$ cat config.mk
export PLATFORM = asap7
export DESIGN_NAME = sig_refine_bank
export DESIGN_NICKNAME = d
export VERILOG_FILES = /design/src/rtl/sig_refine_bank.sv
export SDC_FILE = /design/constraint.sdc
export NUM_CORES = 1
export LEC_CHECK = 0
export BUFFER_PORTS_ARGS = -buffer_cell BUFx2_ASAP7_75t_R
export CORE_ASPECT_RATIO = 0.7
export CORE_MARGIN = 2
export CORE_UTILIZATION = 53
export CORNER = WC
export DETAILED_ROUTE_END_ITERATION = 12
export GPL_TIMING_DRIVEN = 0
export PLACE_DENSITY = 0.78
export SLEW_MARGIN = 20
export SYNTH_ARGS = -nofsm -noshare
export SYNTH_HDL_FRONTEND = slang
export SYNTH_SLANG_ARGS = --single-unit
$ cat constraint.sdc
# times in ps, capacitances in fF
create_clock -name clk -period 320 [get_ports clk]
set_clock_uncertainty 15 [all_clocks]
set_input_delay 64 -clock clk [delete_from_list [all_inputs] [get_ports clk]]
set_output_delay 64 -clock clk [all_outputs]
set_load 1 [all_outputs]
$ cat src/rtl/sig_refine_bank.sv
// sig_refine_bank: per-channel synchroniser, glitch filter and edge detector
// for slow asynchronous inputs such as SPI/QPI sck and cs.
// Optional feature macro: SIG_REFINE_ACTIVITY_EN compiles in the per-channel
// activity stretcher that drives the activity outputs. Without it, activity
// is tied low and no stretch counters exist.
module sig_refine_bank #(
  parameter int unsigned         CHANNELS     = 4,
  parameter int unsigned         SYNC_STAGES  = 2,
  parameter int unsigned         FILTER_LEN   = 3,
  parameter logic [CHANNELS-1:0] RESET_LEVEL  = '0,
  parameter int unsigned         STRETCH_BITS = 20
) (
  input  logic                clk,
  input  logic                rst,
  input  logic [CHANNELS-1:0] in,
  output logic [CHANNELS-1:0] out,
  output logic [CHANNELS-1:0] rise,
  output logic [CHANNELS-1:0] fall,
  output logic [CHANNELS-1:0] activity
);

  localparam int unsigned      CNT_W    = $clog2(FILTER_LEN + 1);
  localparam logic [CNT_W-1:0] CNT_LAST = CNT_W'(FILTER_LEN - 1);

  logic [SYNC_STAGES-1:0][CHANNELS-1:0] sync_q;
  logic [CHANNELS-1:0]                  s;
  logic [CHANNELS-1:0][CNT_W-1:0]       cnt_q;
  logic [CHANNELS-1:0][CNT_W-1:0]       cnt_d;
  logic [CHANNELS-1:0]                  accept;

  // Synchroniser shift chain; stage 0 captures the raw input
  always_ff @(posedge clk) begin
    if (rst) begin
      sync_q <= {SYNC_STAGES{RESET_LEVEL}};
    end else begin
      sync_q <= {sync_q[SYNC_STAGES-2:0], in};
    end
  end

  assign s = sync_q[SYNC_STAGES-1];

  // Agreement counter: restart whenever the sample matches the accepted level
  always_comb begin
    cnt_d  = '0;
    accept = '0;
    for (int i = 0; i < int'(CHANNELS); i++) begin
      if (s[i] != out[i]) begin
        if (cnt_q[i] == CNT_LAST) begin
          accept[i] = 1'b1;
        end else begin
          cnt_d[i] = cnt_q[i] + CNT_W'(1);
        end
      end
    end
  end

  // Accepted level and single-cycle edge pulses, aligned with the new level
  always_ff @(posedge clk) begin
    if (rst) begin
      cnt_q <= '0;
      out   <= RESET_LEVEL;
      rise  <= '0;
      fall  <= '0;
    end else begin
      cnt_q <= cnt_d;
      out   <= out ^ accept;
      rise  <= accept & s;
      fall  <= accept & ~s;
    end
  end

`ifdef SIG_REFINE_ACTIVITY_EN
  logic [CHANNELS-1:0][STRETCH_BITS-1:0] stretch_q;
  logic [CHANNELS-1:0][STRETCH_BITS-1:0] stretch_d;

  // Reload on every accepted edge, otherwise count down to zero
  always_comb begin
    stretch_d = '0;
    for (int i = 0; i < int'(CHANNELS); i++) begin
      if (accept[i]) begin
        stretch_d[i] = '1;
      end else if (stretch_q[i] != '0) begin
        stretch_d[i] = stretch_q[i] - STRETCH_BITS'(1);
      end
    end
  end

  // Activity is registered alongside the counter it reflects
  always_ff @(posedge clk) begin
    if (rst) begin
      stretch_q <= '0;
      activity  <= '0;
    end else begin
      stretch_q <= stretch_d;
      for (int i = 0; i < int'(CHANNELS); i++) begin
        activity[i] <= (stretch_d[i] != '0);
      end
    end
  end
`else
  assign activity = '0;
`endif

endmodule

Word-level counts from Yosys, hierarchy flattened
Index checks and enable logic that the tools add are counted.
- register bits after elaboration: 28
- bits of input ports: 6
- output and inout bits: 16
- word-level logic and storage cells: 41
- $add $sub $neg: 4
- equal/unequal tests: 8
- mux-type cells: 8
- bitwise operators: 8
- reductions and logical operators: 4
- operator list (kind ; count):
    $reduce_or A3 Y1 ; 4
    $add A2 B1 Y2 const B ; 4
    $and A4 B4 Y4 ; 2
    $eq A2 B2 Y1 const B ; 4
    $mux W1 ; 8
    $ne A1 B1 Y1 ; 4
    $not A1 Y1 ; 4
    $not A4 Y4 ; 1
    $xor A4 B4 Y4 ; 1

Longest topological paths before layout
Gate-level depths: netlist of run 1.
- depth in word-level cells: 4
- gate-level depth with buffers: 4
- gate-level depth less buffers: 3

Worst setup path after synthesis of run 1
Ideal clock, no wire load.
- path type: register to register
- start: reg sync_q, in the netlist s[3]
- end: reg out[3]
- setup time: 8.5 ps
- arrival: 226.9 ps
- required time: 296.5 ps
- setup slack: 69.6 ps
- cell stages (with the launch flop): 5
- buffers on the path: 1
- period minus slack after synthesis: 250.4 ps
- path through: DFFHQNx1 > INVx1 > OR3x1 > OA211x2 > BUFx2
- longest elaborated chain between the ends: 3
- ends and longest elaborated chain (item ; RTL line ; source):
    start, declared ; 25 ; logic [SYNC_STAGES-1:0][CHANNELS-1:0] sync_q;
    start signal, assigned ; 34 ; sync_q <= {SYNC_STAGES{RESET_LEVEL}};
    start signal, assigned ; 36 ; sync_q <= {sync_q[SYNC_STAGES-2:0], in};
    $ne A1 B1 Y1 ; 47 ; if (s[i] != out[i]) begin
    $mux W1 ; 47 ;
    $xor A4 B4 Y4 ; 66 ; out <= out ^ accept;
    end signal, assigned ; 66 ;
    end, declared ; 16 ; output logic [CHANNELS-1:0] out,
No other way between the ends.
A chain may end at the register's enable or synchronous reset.

Worst setup path after layout of run 1
- start: reg out[3]
- end: out out[3]
No word-level cell between the ends.

==> metrics.md, run 1 <==
| Metric | Value |
|---|---|
| Final Max Slew Viols | `0` |
| R2R cell count | `4` |
| Post-Syn Area | `14.2 sq um` |
| Clock root buffer | `BUFx2` |
| Largest net degree at the start of global routing | `16` |
| Pre-Repair DR Iteration Count | `2` |
| Die area | `84.8 sq um` |
| Sw power | `0.0272 mW` |
| Core area | `24.7 sq um` |
| Switching Share | `21.6%` |
| Num CTS Buffers | `3` |
| Hold Path Depth | `3` |
| Clock Path Buffers | `2` |
| Clock share of power | `27.6%` |
| Die H | `8.33 um` |
| Outcome | `complete, no violations` |
| Lkg Pwr | `246 nW` |
| Fmax | `3230 MHz` |
| PortBufs | `17` |
| Global-route usage over all layers | `3.40%` |
| Layout area overhead | `27.5%` |
| Die width | `10.2 um` |
| Worst-path clk slew | `67 ps` |
| R2R Path Start | `out[0]$_SDFF_PP0_` |
| Final ANT Viol Nets | `0` |
| Combinational power share | `6.2%` |
| Buf+Inv Stages, Crit Path | `2` |
| Critical path data arrival time | `231 ps` |
| Post-Route WL | `217 um` |
| # fillers | `110` |
| RSZ-0062 raised after global routing | `true` |
| Yosys synthesis warning count | `1` |
| WHS Endpoint | `s[3]$_SDFF_PP0_` |
| Num ports | `22` |
| Worst path cell trace | `INVx1 -> BUFx3` |
| Share of layout cells above drive strength 1 | `44.4%` |
| Slew margin rel. | `78.4%` |
| Final core occ | `73.2%` |
| Pint | `0.0987 mW` |
| #FFs+latches synth | `28` |
| Period utilization | `96.8%` |
| Final Hold Viols | `0` |
| Final nets | `151` |
| Worst Hold Slack | `13.5 ps` |
| H-tree levels | `1` |
| Via count | `892` |
| FP Rows | `15` |
| CP required | `241 ps` |
| Vias in the first global route | `821` |
| Register share of total power | `66.2%` |
| HPWL Detailed | `168 um` |
| Skew-Pair Late Insertion Delay | `76 ps` |
| First-pass GRT wire length | `363 um` |
| CTS tree | `done` |
| Design area | `18.1 sq um` |
| R2R Path End | `cnt_q[1]$_SDFF_PP0_` |
| Yosys cell types | `15` |
| Crit-path max FO | `3` |
| Hold path start | `rst` |
| WL per Instance | `1.25 um` |
| Syn Inst Count | `103` |
| Period minus WS final | `310 ps` |
| Final setup viols | `0` |
| Starting Density | `57.4%` |
| Peak VDD IR | `1930 uV` |
| Crit. End Element | `primary output` |
| GP Congestion | `0.485` |
| Crit start category | `flip-flop` |
| Seq/Total Area, Yosys | `57.6%` |
| Worst Tran Pin Value | `69.2 ps` |
| Worst path max stage delay | `95 ps` |
| Cell Pwr Density | `6970 nW/um^2` |
| Mean Syn Cell Area | `0.138 sq um` |
| Ant diodes | `0` |
| Via density | `5.13` |
| Crit path max-delay family | `flip-flops` |
| Worst Hold Class | `in -> reg` |
| Max Cap Viol | `0` |
| Placed inst area | `16.4 sq um` |
| Slowest stage cell, crit path | `DFFHQNx1` |
| CTS sink cnt | `28` |
| Reg2reg setup slack | `15 ps` |
| Global route total overflow | `0` |
| Crit path kind | `reg -> out` |
| Iter 0 DRT Violations | `6` |
| Residual DRC count | `0` |
-- cells by family after synthesis --
family          Yosys count  share of synthesized area, %
xor+xnor                  4                          4.52
flops                    28                          57.6
compound gates            4                          2.67
other cells               1                         0.308
buf+inv                  31                          11.7
simple gates             35                          23.2
-- repair_timing --
item | in CTS | in global routing
setup endpoints to repair | 4 | 4
hold endpoints to repair | 8 | 0
hold buffers | 5 | 0
setup buffers | 4 | 8
resized for setup | 0 | 6
-- cell usage after synthesis --
| cell | n | area [sq um] |
|---|---|---|
| DFFHQNx1 | 28 | 8.16 |
| INVx1 | 23 | 1.01 |
| AND4x1 | 10 | 1.02 |
| AND3x1 | 6 | 0.525 |
| AND3x2 | 6 | 0.612 |
| BUFx2 | 6 | 0.437 |
| NOR2x1 | 5 | 0.437 |
| AND2x2 | 4 | 0.350 |
| OR3x1 | 4 | 0.350 |
| XOR2x2 | 4 | 0.642 |
| AO21x1 | 3 | 0.262 |
| BUFx6f | 1 | 0.146 |
| INVx3 | 1 | 0.0729 |
| OA211x2 | 1 | 0.117 |
| TIELOx1 | 1 | 0.0437 |
-- worst min-delay path: stages --
cell and delay [ps]:
BUFx2 19, BUFx2 35, NOR2x1 18
-- layout by cell type (no fill, tap or decap) --
| master | n |
|---|---|
| INVx3 | 1 |
| OA211x2 | 1 |
| BUFx4f | 1 |
| TIELOx1 | 4 |
| NOR2x1 | 5 |
| AND3x1 | 6 |
| AO21x1 | 3 |
| AND2x2 | 4 |
| XOR2x2 | 4 |
| BUFx2 | 40 |
| AND4x1 | 10 |
| INVx2 | 3 |
| BUFx3 | 3 |
| INVx1 | 20 |
| OR3x1 | 4 |
| DFFHQNx1 | 28 |
| AND3x2 | 6 |
| BUFx6f | 1 |
-- metal layers --
metal,vias up,GRT usage (%),wire (um)
M7,-,0,0
M6,0,0,0
M2,448,6.88,92
M5,0,1.36,5
M3,42,6.09,93
M4,7,2.43,25
M1,395,-,-
-- flip-flops by register name, indices dropped and copies added (netlist names) --
signal  cells
sync_q      4
s           4
cnt_q       8
fall        4
rise        4
out         4
-- final cells by class --
cell class / count / area (sq um) / area share (%)
tie cells: 4 / 0.175 / 0.967
flip-flops and latches: 28 / 8.16 / 45.1
inverters: 24 / 1.12 / 6.20
multi-input cells: 43 / 4.32 / 23.9
clock buffers: 4 / 0.335 / 1.85
well taps: 30 / 0.875 / 4.83
plain buffers: 7 / 0.583 / 3.22
repair buffers: 34 / 2.52 / 13.9
-- per-stage QoR --
step	total power [mW]	setup TNS (ps)	setup WS [ps]	instances
2_1_floorplan	0.0919	0	69.6	106
3_3_place_gp	0.0935	0	38.2	153
3_5_place_dp	0.0936	0	33.3	153
4_1_cts	0.126	0	3.43	166
5_1_grt	0.130	-2.38	-2.29	174
6_report	0.126	0	10.3	174
-- how the worst max path moves through the flow --
stage                      start                  to  slack, ps  cells after the start
3_3_place_gp                 rst  rise[2]$_SDFF_PP0_         38                      5
2_1_floorplan    s[3]$_SDFF_PP0_   out[3]$_SDFF_PP0_         70                      4
5_1_grt        out[3]$_SDFF_PP0_              out[3]         -2                      2
3_5_place_dp                 rst  rise[1]$_SDFF_PP0_         33                      5
6_report       out[3]$_SDFF_PP0_              out[3]         10                      2
4_1_cts        out[0]$_SDFF_PP0_              out[0]          3                      2
-- power groups by stage --
stage | Sequential [mW] | Clock, mW | Combinational, mW
finish | 0.0835 | 0.0348 | 0.00779
floorplan | 0.0868 | 0 | 0.00510
global placement | 0.0869 | 0 | 0.00660
global route | 0.0837 | 0.0379 | 0.00826
detailed placement | 0.0869 | 0 | 0.00673
CTS | 0.0835 | 0.0353 | 0.00761
(Power assumes the default switching activity.)
==> run 2, diff against run 1 <==
--- a/config.mk
+++ b/config.mk
@@ -8,11 +8,11 @@
 export BUFFER_PORTS_ARGS = -buffer_cell BUFx2_ASAP7_75t_R
 export CORE_ASPECT_RATIO = 0.7
 export CORE_MARGIN = 2
-export CORE_UTILIZATION = 53
+export CORE_UTILIZATION = 50
 export CORNER = WC
 export DETAILED_ROUTE_END_ITERATION = 12
 export GPL_TIMING_DRIVEN = 0
-export PLACE_DENSITY = 0.78
+export PLACE_DENSITY = 0.75
 export SLEW_MARGIN = 20
 export SYNTH_ARGS = -nofsm -noshare
 export SYNTH_HDL_FRONTEND = slang
==> metrics.md, run 2 (same netlist as run 1, synthesis figures left out) <==
| Metric | Value |
|---|---|
| Non-Filler Instances | `171 (-1.7%)` |
| Die area | `87.7 sq um (+3.4%)` |
| Post-placement cell count | `153 (unchanged)` |
| Switching Share | `21.4% (-0.12 points)` |
| Share of layout cells above drive strength 1 | `44.0% (-0.47 points)` |
| Clock Path Buffers | `2 (unchanged)` |
| Post-Route WL | `222 um (+2.3%)` |
| M4 routed WL | `24 um (-4.0%)` |
| Clock share of power | `27.4% (-0.2 points)` |
| Slew margin rel. | `78.6% (+0.17 points)` |
| Crit. End Element | `primary output` |
| Global route total overflow | `0 (unchanged)` |
| PortBufs | `17 (unchanged)` |
| Buf+Inv Stages, Crit Path | `2 (unchanged)` |
| R2R cell count | `4 (unchanged)` |
| M2 WL | `93 um (+1.1%)` |
| Via count | `862 (-3.4%)` |
| Final Max Slew Viols | `0 (unchanged)` |
| First-pass GRT wire length | `360 um (-0.83%)` |
| Outcome | `complete, no violations` |
| Final ANT Viol Nets | `0 (unchanged)` |
| Slowest stage cell, crit path | `DFFHQNx1` |
| Residual DRC count | `0 (unchanged)` |
| Worst setup margin | `7.85 ps (-2.44 ps)` |
| Via density | `5.04 (-1.7%)` |
| Period utilization | `97.5% (+0.76 points)` |
| Worst Tran Pin Value | `68.6 ps (-0.558 ps)` |
| Crit path kind | `reg -> out` |
| Crit path max-delay family | `flip-flops` |
| Lkg Pwr | `238 nW (-3.0%)` |
| Final setup viols | `0 (unchanged)` |
| Iter 0 DRT Violations | `8 (+2)` |
| Num CTS Buffers | `3 (unchanged)` |
| Critical path data arrival time | `233 ps (+2 ps)` |
| Global-route usage over all layers | `3.29% (-0.11 points)` |
| Cell Pwr Density | `7040 nW/um^2 (+1.0%)` |
| CTS sink cnt | `28 (unchanged)` |
| Design area | `17.9 sq um (-1.2%)` |
| WL per Instance | `1.30 um (+4.1%)` |
| H-tree levels | `1 (unchanged)` |
| Layout area overhead | `26.0%` |
| Max Cap Viol | `0 (unchanged)` |
| Commonest non-fill, non-tap cells in the layout | `38 x BUFx2, 28 x DFFHQNx1, 19 x INVx1` |
| Vias in the first global route | `796 (-3.0%)` |
| Die width | `10.4 um (+1.8%)` |
| Die H | `8.46 um (+1.5%)` |
| WP depth | `2 (unchanged)` |
| Worst path max stage delay | `103 ps (+8 ps)` |
| Num ports | `22 (unchanged)` |
| Worst-path clk slew | `69 ps (about the same)` |
| Setup_tns | `0 ps (unchanged)` |
| Pre-Repair DR Iteration Count | `2 (unchanged)` |
| R2R Path End | `cnt_q[4]$_SDFF_PP0_` |
| Final core occ | `70.5% (-2.8 points)` |
| Pint | `0.0986 mW (about the same)` |
| Design Power | `0.126 mW (-0.23%)` |
| Largest net degree at the start of global routing | `16 (unchanged)` |
| GP Congestion | `0.482 (-0.56%)` |
| Reg2reg setup slack | `11 ps (-4 ps)` |
| Crit start category | `flip-flop` |
| Sw power | `0.0270 mW (-0.80%)` |
| Clock root buffer | `BUFx2` |
| Final Hold Viols | `0 (unchanged)` |
| Fmax | `3200 MHz (-0.78%)` |
| Combinational power share | `6.2% (about the same)` |
| FP Rows | `15 (unchanged)` |
| DR top layer | `M5` |
| Skew-Pair Late Insertion Delay | `77 ps (about the same)` |
| CTS tree | `done` |
| CP required | `241 ps (about the same)` |
| Max reg flops | `8 (unchanged)` |
| R2R Path Start | `out[2]$_SDFF_PP0_` |
| Biggest register | `cnt_q` |
| DP Worst Slack | `36.7 ps (+3.43 ps)` |
| Register share of total power | `66.4% (+0.2 points)` |
| Placed inst area | `16.4 sq um (unchanged)` |
| Ant diodes | `0 (unchanged)` |
| Final nets | `148 (-2.0%)` |
| Peak VDD IR | `2100 uV (+8.8%)` |
| Worst Hold Class | `in -> reg` |
| CP startpoint | `out[2]$_SDFF_PP0_` |
| Most common cell after layout, fill and taps aside | `BUFx2` |
| Core area | `25.4 sq um (+2.7%)` |
| DR WL M3 | `96 um (+3.2%)` |
| Starting Density | `55.9% (-1.5 points)` |
| # fillers | `138 (+25%)` |
| Worst path cell trace | `INVx2 -> BUFx2` |
| RSZ-0062 raised after global routing | `true` |
| Crit path capture | `out[2]` |
| Crit-path max FO | `3 (unchanged)` |
| Worst Hold Slack | `13.6 ps (+0.126 ps)` |
| HPWL Detailed | `170 um (+1.3%)` |
| Period minus WS final | `312 ps (+2.44 ps)` |
run 2: changes by cell type in the layout (fill, tap and decap cells not counted), sizes merged:
cell	delta
BUF	-3
run 2: tightest hold or removal path: stages:
cell,delay (ps)
BUFx2,19
BUFx2,34
NOR2x1,17
run 2: how the worst min path moves through the flow:
stage	startpoint	endpoint	depth (start not counted)
6_report	rst	s[0]$_SDFF_PP0_	3
5_1_grt	rst	s[3]$_SDFF_PP0_	3
4_1_cts	rst	s[0]$_SDFF_PP0_	3
3_5_place_dp	sync_q[1]$_SDFF_PP0_	s[1]$_SDFF_PP0_	1
3_3_place_gp	sync_q[1]$_SDFF_PP0_	s[1]$_SDFF_PP0_	1
2_1_floorplan	rst	s[0]$_SDFF_PP0_	1
run 2: layer usage:
layer  GRT usage (%)  vias up
M1                 -      389
M2              6.13      415
M3              6.09       44
M4              2.81       14
M5              1.14        0
M6                 0        0
M7                 0        -
run 2: timing repair:
item                                    in CTS  in global routing
setup buffers                                4                  5
hold buffers                                 5                  0
endpoints found under the hold margin        8                  0
resized for setup                            0                  6
endpoints found under the setup margin       4                  4
run 2: power by group through the flow:
stage	logic, mW	clock network, mW	registers (mW)
2_1_floorplan	0.00510	0	0.0868
3_3_place_gp	0.00662	0	0.0869
3_5_place_dp	0.00671	0	0.0869
4_1_cts	0.00760	0.0351	0.0836
5_1_grt	0.00821	0.0377	0.0837
6_report	0.00777	0.0345	0.0836
run 2: final cells by class:
| class | count | area (sq um) | share of cell area [%] |
|---|---|---|---|
| Buffer | 7 | 0.583 | 3.26 |
| Clock buffer | 4 | 0.335 | 1.88 |
| Inverter | 24 | 1.14 | 6.36 |
| Timing Repair Buffer | 31 | 2.29 | 12.8 |
| Tie cell | 4 | 0.175 | 0.979 |
| Tap cell | 30 | 0.875 | 4.89 |
| Multi-Input combinational cell | 43 | 4.32 | 24.1 |
| Sequential cell | 28 | 8.16 | 45.7 |
==> run 3, diff against run 2 <==
--- a/config.mk
+++ b/config.mk
@@ -6,6 +6,7 @@
 export NUM_CORES = 1
 export LEC_CHECK = 0
 export BUFFER_PORTS_ARGS = -buffer_cell BUFx2_ASAP7_75t_R
+export CAP_MARGIN = 20
 export CORE_ASPECT_RATIO = 0.7
 export CORE_MARGIN = 2
 export CORE_UTILIZATION = 50
==> constraint.sdc (replaced) <==
# times in ps, capacitances in fF
create_clock -name clk -period 380 [get_ports clk]
set_clock_uncertainty 15 [all_clocks]
set_input_delay 76 -clock clk [delete_from_list [all_inputs] [get_ports clk]]
set_output_delay 76 -clock clk [all_outputs]
set_load 1 [all_outputs]
==> metrics.md, run 3 (same netlist as run 1, synthesis figures left out) <==
| Metric | Value |
|---|---|
| Outcome | `complete, no violations` |
| Iter 0 DRT Violations | `2 (-6)` |
| Critical path data arrival time | `250 ps (+17 ps)` |
| Final Max Slew Viols | `0 (unchanged)` |
| Post-placement cell count | `153 (unchanged)` |
| Peak VDD IR | `1760 uV (-16%)` |
| Core area | `25.4 sq um (unchanged)` |
| Period minus WS final | `341 ps` |
| Non-Filler Instances | `162 (-5.3%)` |
| HPWL Detailed | `170 um (unchanged)` |
| Slew margin rel. | `78.8% (+0.23 points)` |
| Crit path max-delay family | `flip-flops` |
| Final Hold Viols | `0 (unchanged)` |
| Num ports | `22 (unchanged)` |
| Num CTS Buffers | `3 (unchanged)` |
| Max Cap Viol | `0 (unchanged)` |
| Placed inst area | `16.4 sq um (unchanged)` |
| Global route total overflow | `0 (unchanged)` |
| CP required | `289 ps (+48 ps)` |
| DR WL M3 | `88 um (-8.3%)` |
| Final ANT Viol Nets | `0 (unchanged)` |
| Clock root buffer | `BUFx2` |
| CTS sink cnt | `28 (unchanged)` |
| Crit path kind | `reg -> out` |
| Slowest stage cell, crit path | `DFFHQNx1` |
| Fmax | `2930 MHz` |
| Setup_tns | `0 ps (unchanged)` |
| Buf+Inv Stages, Crit Path | `2 (unchanged)` |
| Final setup viols | `0 (unchanged)` |
| Post-CTS Setup Bufs | `0 (-4)` |
| Via count | `823 (-4.5%)` |
| Ant diodes | `0 (unchanged)` |
| PortBufs | `17 (unchanged)` |
| Vias in the first global route | `746 (-6.3%)` |
| Crit start category | `flip-flop` |
| WL per Instance | `1.30 um (-0.15%)` |
| H-tree levels | `1 (unchanged)` |
| Die width | `10.4 um (unchanged)` |
| Design area | `17.1 sq um (-4.2%)` |
| Most common cell after layout, fill and taps aside | `BUFx2` |
| First-pass GRT wire length | `338 um (-6.1%)` |
| M4 routed WL | `23 um (-4.2%)` |
| Period utilization | `89.8%` |
| RSZ-0062 raised after global routing | `false` |
| Post-Route WL | `210 um (-5.4%)` |
| Share of layout cells above drive strength 1 | `37.1% (-6.9 points)` |
| Via density | `5.08 (+0.78%)` |
| Residual DRC count | `0 (unchanged)` |
| Worst path cell trace | `INVx1 -> BUFx2` |
| Max reg flops | `8 (unchanged)` |
| Crit-path max FO | `3 (unchanged)` |
| Clock Path Buffers | `2 (unchanged)` |
| Die H | `8.46 um (unchanged)` |
| Commonest non-fill, non-tap cells in the layout | `31 x BUFx2, 28 x DFFHQNx1, 23 x INVx1` |
| Worst-path clk slew | `68 ps (about the same)` |
| Skew-Pair Late Insertion Delay | `76 ps (about the same)` |
| Largest net degree at the start of global routing | `16 (unchanged)` |
| CTS tree | `done` |
| Biggest register | `cnt_q` |
| GP Congestion | `0.482 (unchanged)` |
| Global-route usage over all layers | `3.12% (-0.17 points)` |
| Final nets | `139 (-6.1%)` |
| Design Power | `0.106 mW (-16%)` |
| Final core occ | `67.5% (-2.9 points)` |
| Worst Tran Pin Value | `67.9 ps (-0.723 ps)` |
| Layout area overhead | `20.8%` |
| M2 WL | `90 um (-3.2%)` |
| Die area | `87.7 sq um (unchanged)` |
| Cell Pwr Density | `6170 nW/um^2 (-12%)` |
| Pre-Repair DR Iteration Count | `2 (unchanged)` |
| Worst Hold Class | `in -> reg` |
| Worst path max stage delay | `104 ps (about the same)` |
| Lkg Pwr | `218 nW (-8.6%)` |
| FP Rows | `15 (unchanged)` |
| Crit. End Element | `primary output` |
| Starting Density | `55.9% (unchanged)` |
## run 3: final cells by class
type,count,area (sq um)
sequential,28,8.16
fill,133,8.24
multi-input combinational,43,4.32
clock buffer,4,0.335
inverter,24,1.08
tap,30,0.875
tie,4,0.175
timing repair buffer,22,1.60
buffer,7,0.583
## run 3: final timing paths
path | to | slack, ps | cells after the start | start
worst max-delay path | out[0] | 39 | 2 | out[0]$_SDFF_PP0_
worst min-delay path | s[3]$_SDFF_PP0_ | 25 | 3 | rst
worst max register to register | out[3]$_SDFF_PP0_ | 120 | 4 | s[3]$_SDFF_PP0_
worst min register to register | s[1]$_SDFF_PP0_ | 46 | 1 | sync_q[1]$_SDFF_PP0_
## run 3: metal layers
layer / share of wire, % / GRT usage, % / up-vias
M7: 0 / 0 / -
M6: 0 / 0 / 0
M5: 3.3 / 1.14 / 0
M4: 11 / 3.04 / 14
M3: 42 / 5.50 / 35
M2: 43 / 5.74 / 403
M1: - / - / 371
## run 3: worst min-delay path: stages
cell	delay, ps
BUFx2	19
BUFx2	34
NOR2x1	17
## run 3: power by group
| group | total [mW] | switching [mW] | internal [mW] |
|---|---|---|---|
| clock | 0.0289 | 0.0188 | 0.0101 |
| combinational | 0.00640 | 0.00280 | 0.00346 |
| sequential | 0.0704 | 0.000930 | 0.0694 |
| total | 0.106 | 0.0225 | 0.0830 |
## run 3: per-stage QoR
step                      hold slack (ps)  worst slack [ps]
final                                25.3              38.8
after global routing                 17.5              23.1
after CTS                           0.989              34.6
after detailed placement             56.6              84.7
after global placement               52.7              85.8
after floorplan                      51.6               130
## run 3: what timing repair did
| item | 4_1_cts | 5_1_grt |
|---|---|---|
| hold buffers | 0 | 5 |
| gates resized for setup | 0 | 0 |
| endpoints found under the hold margin | 0 | 8 |
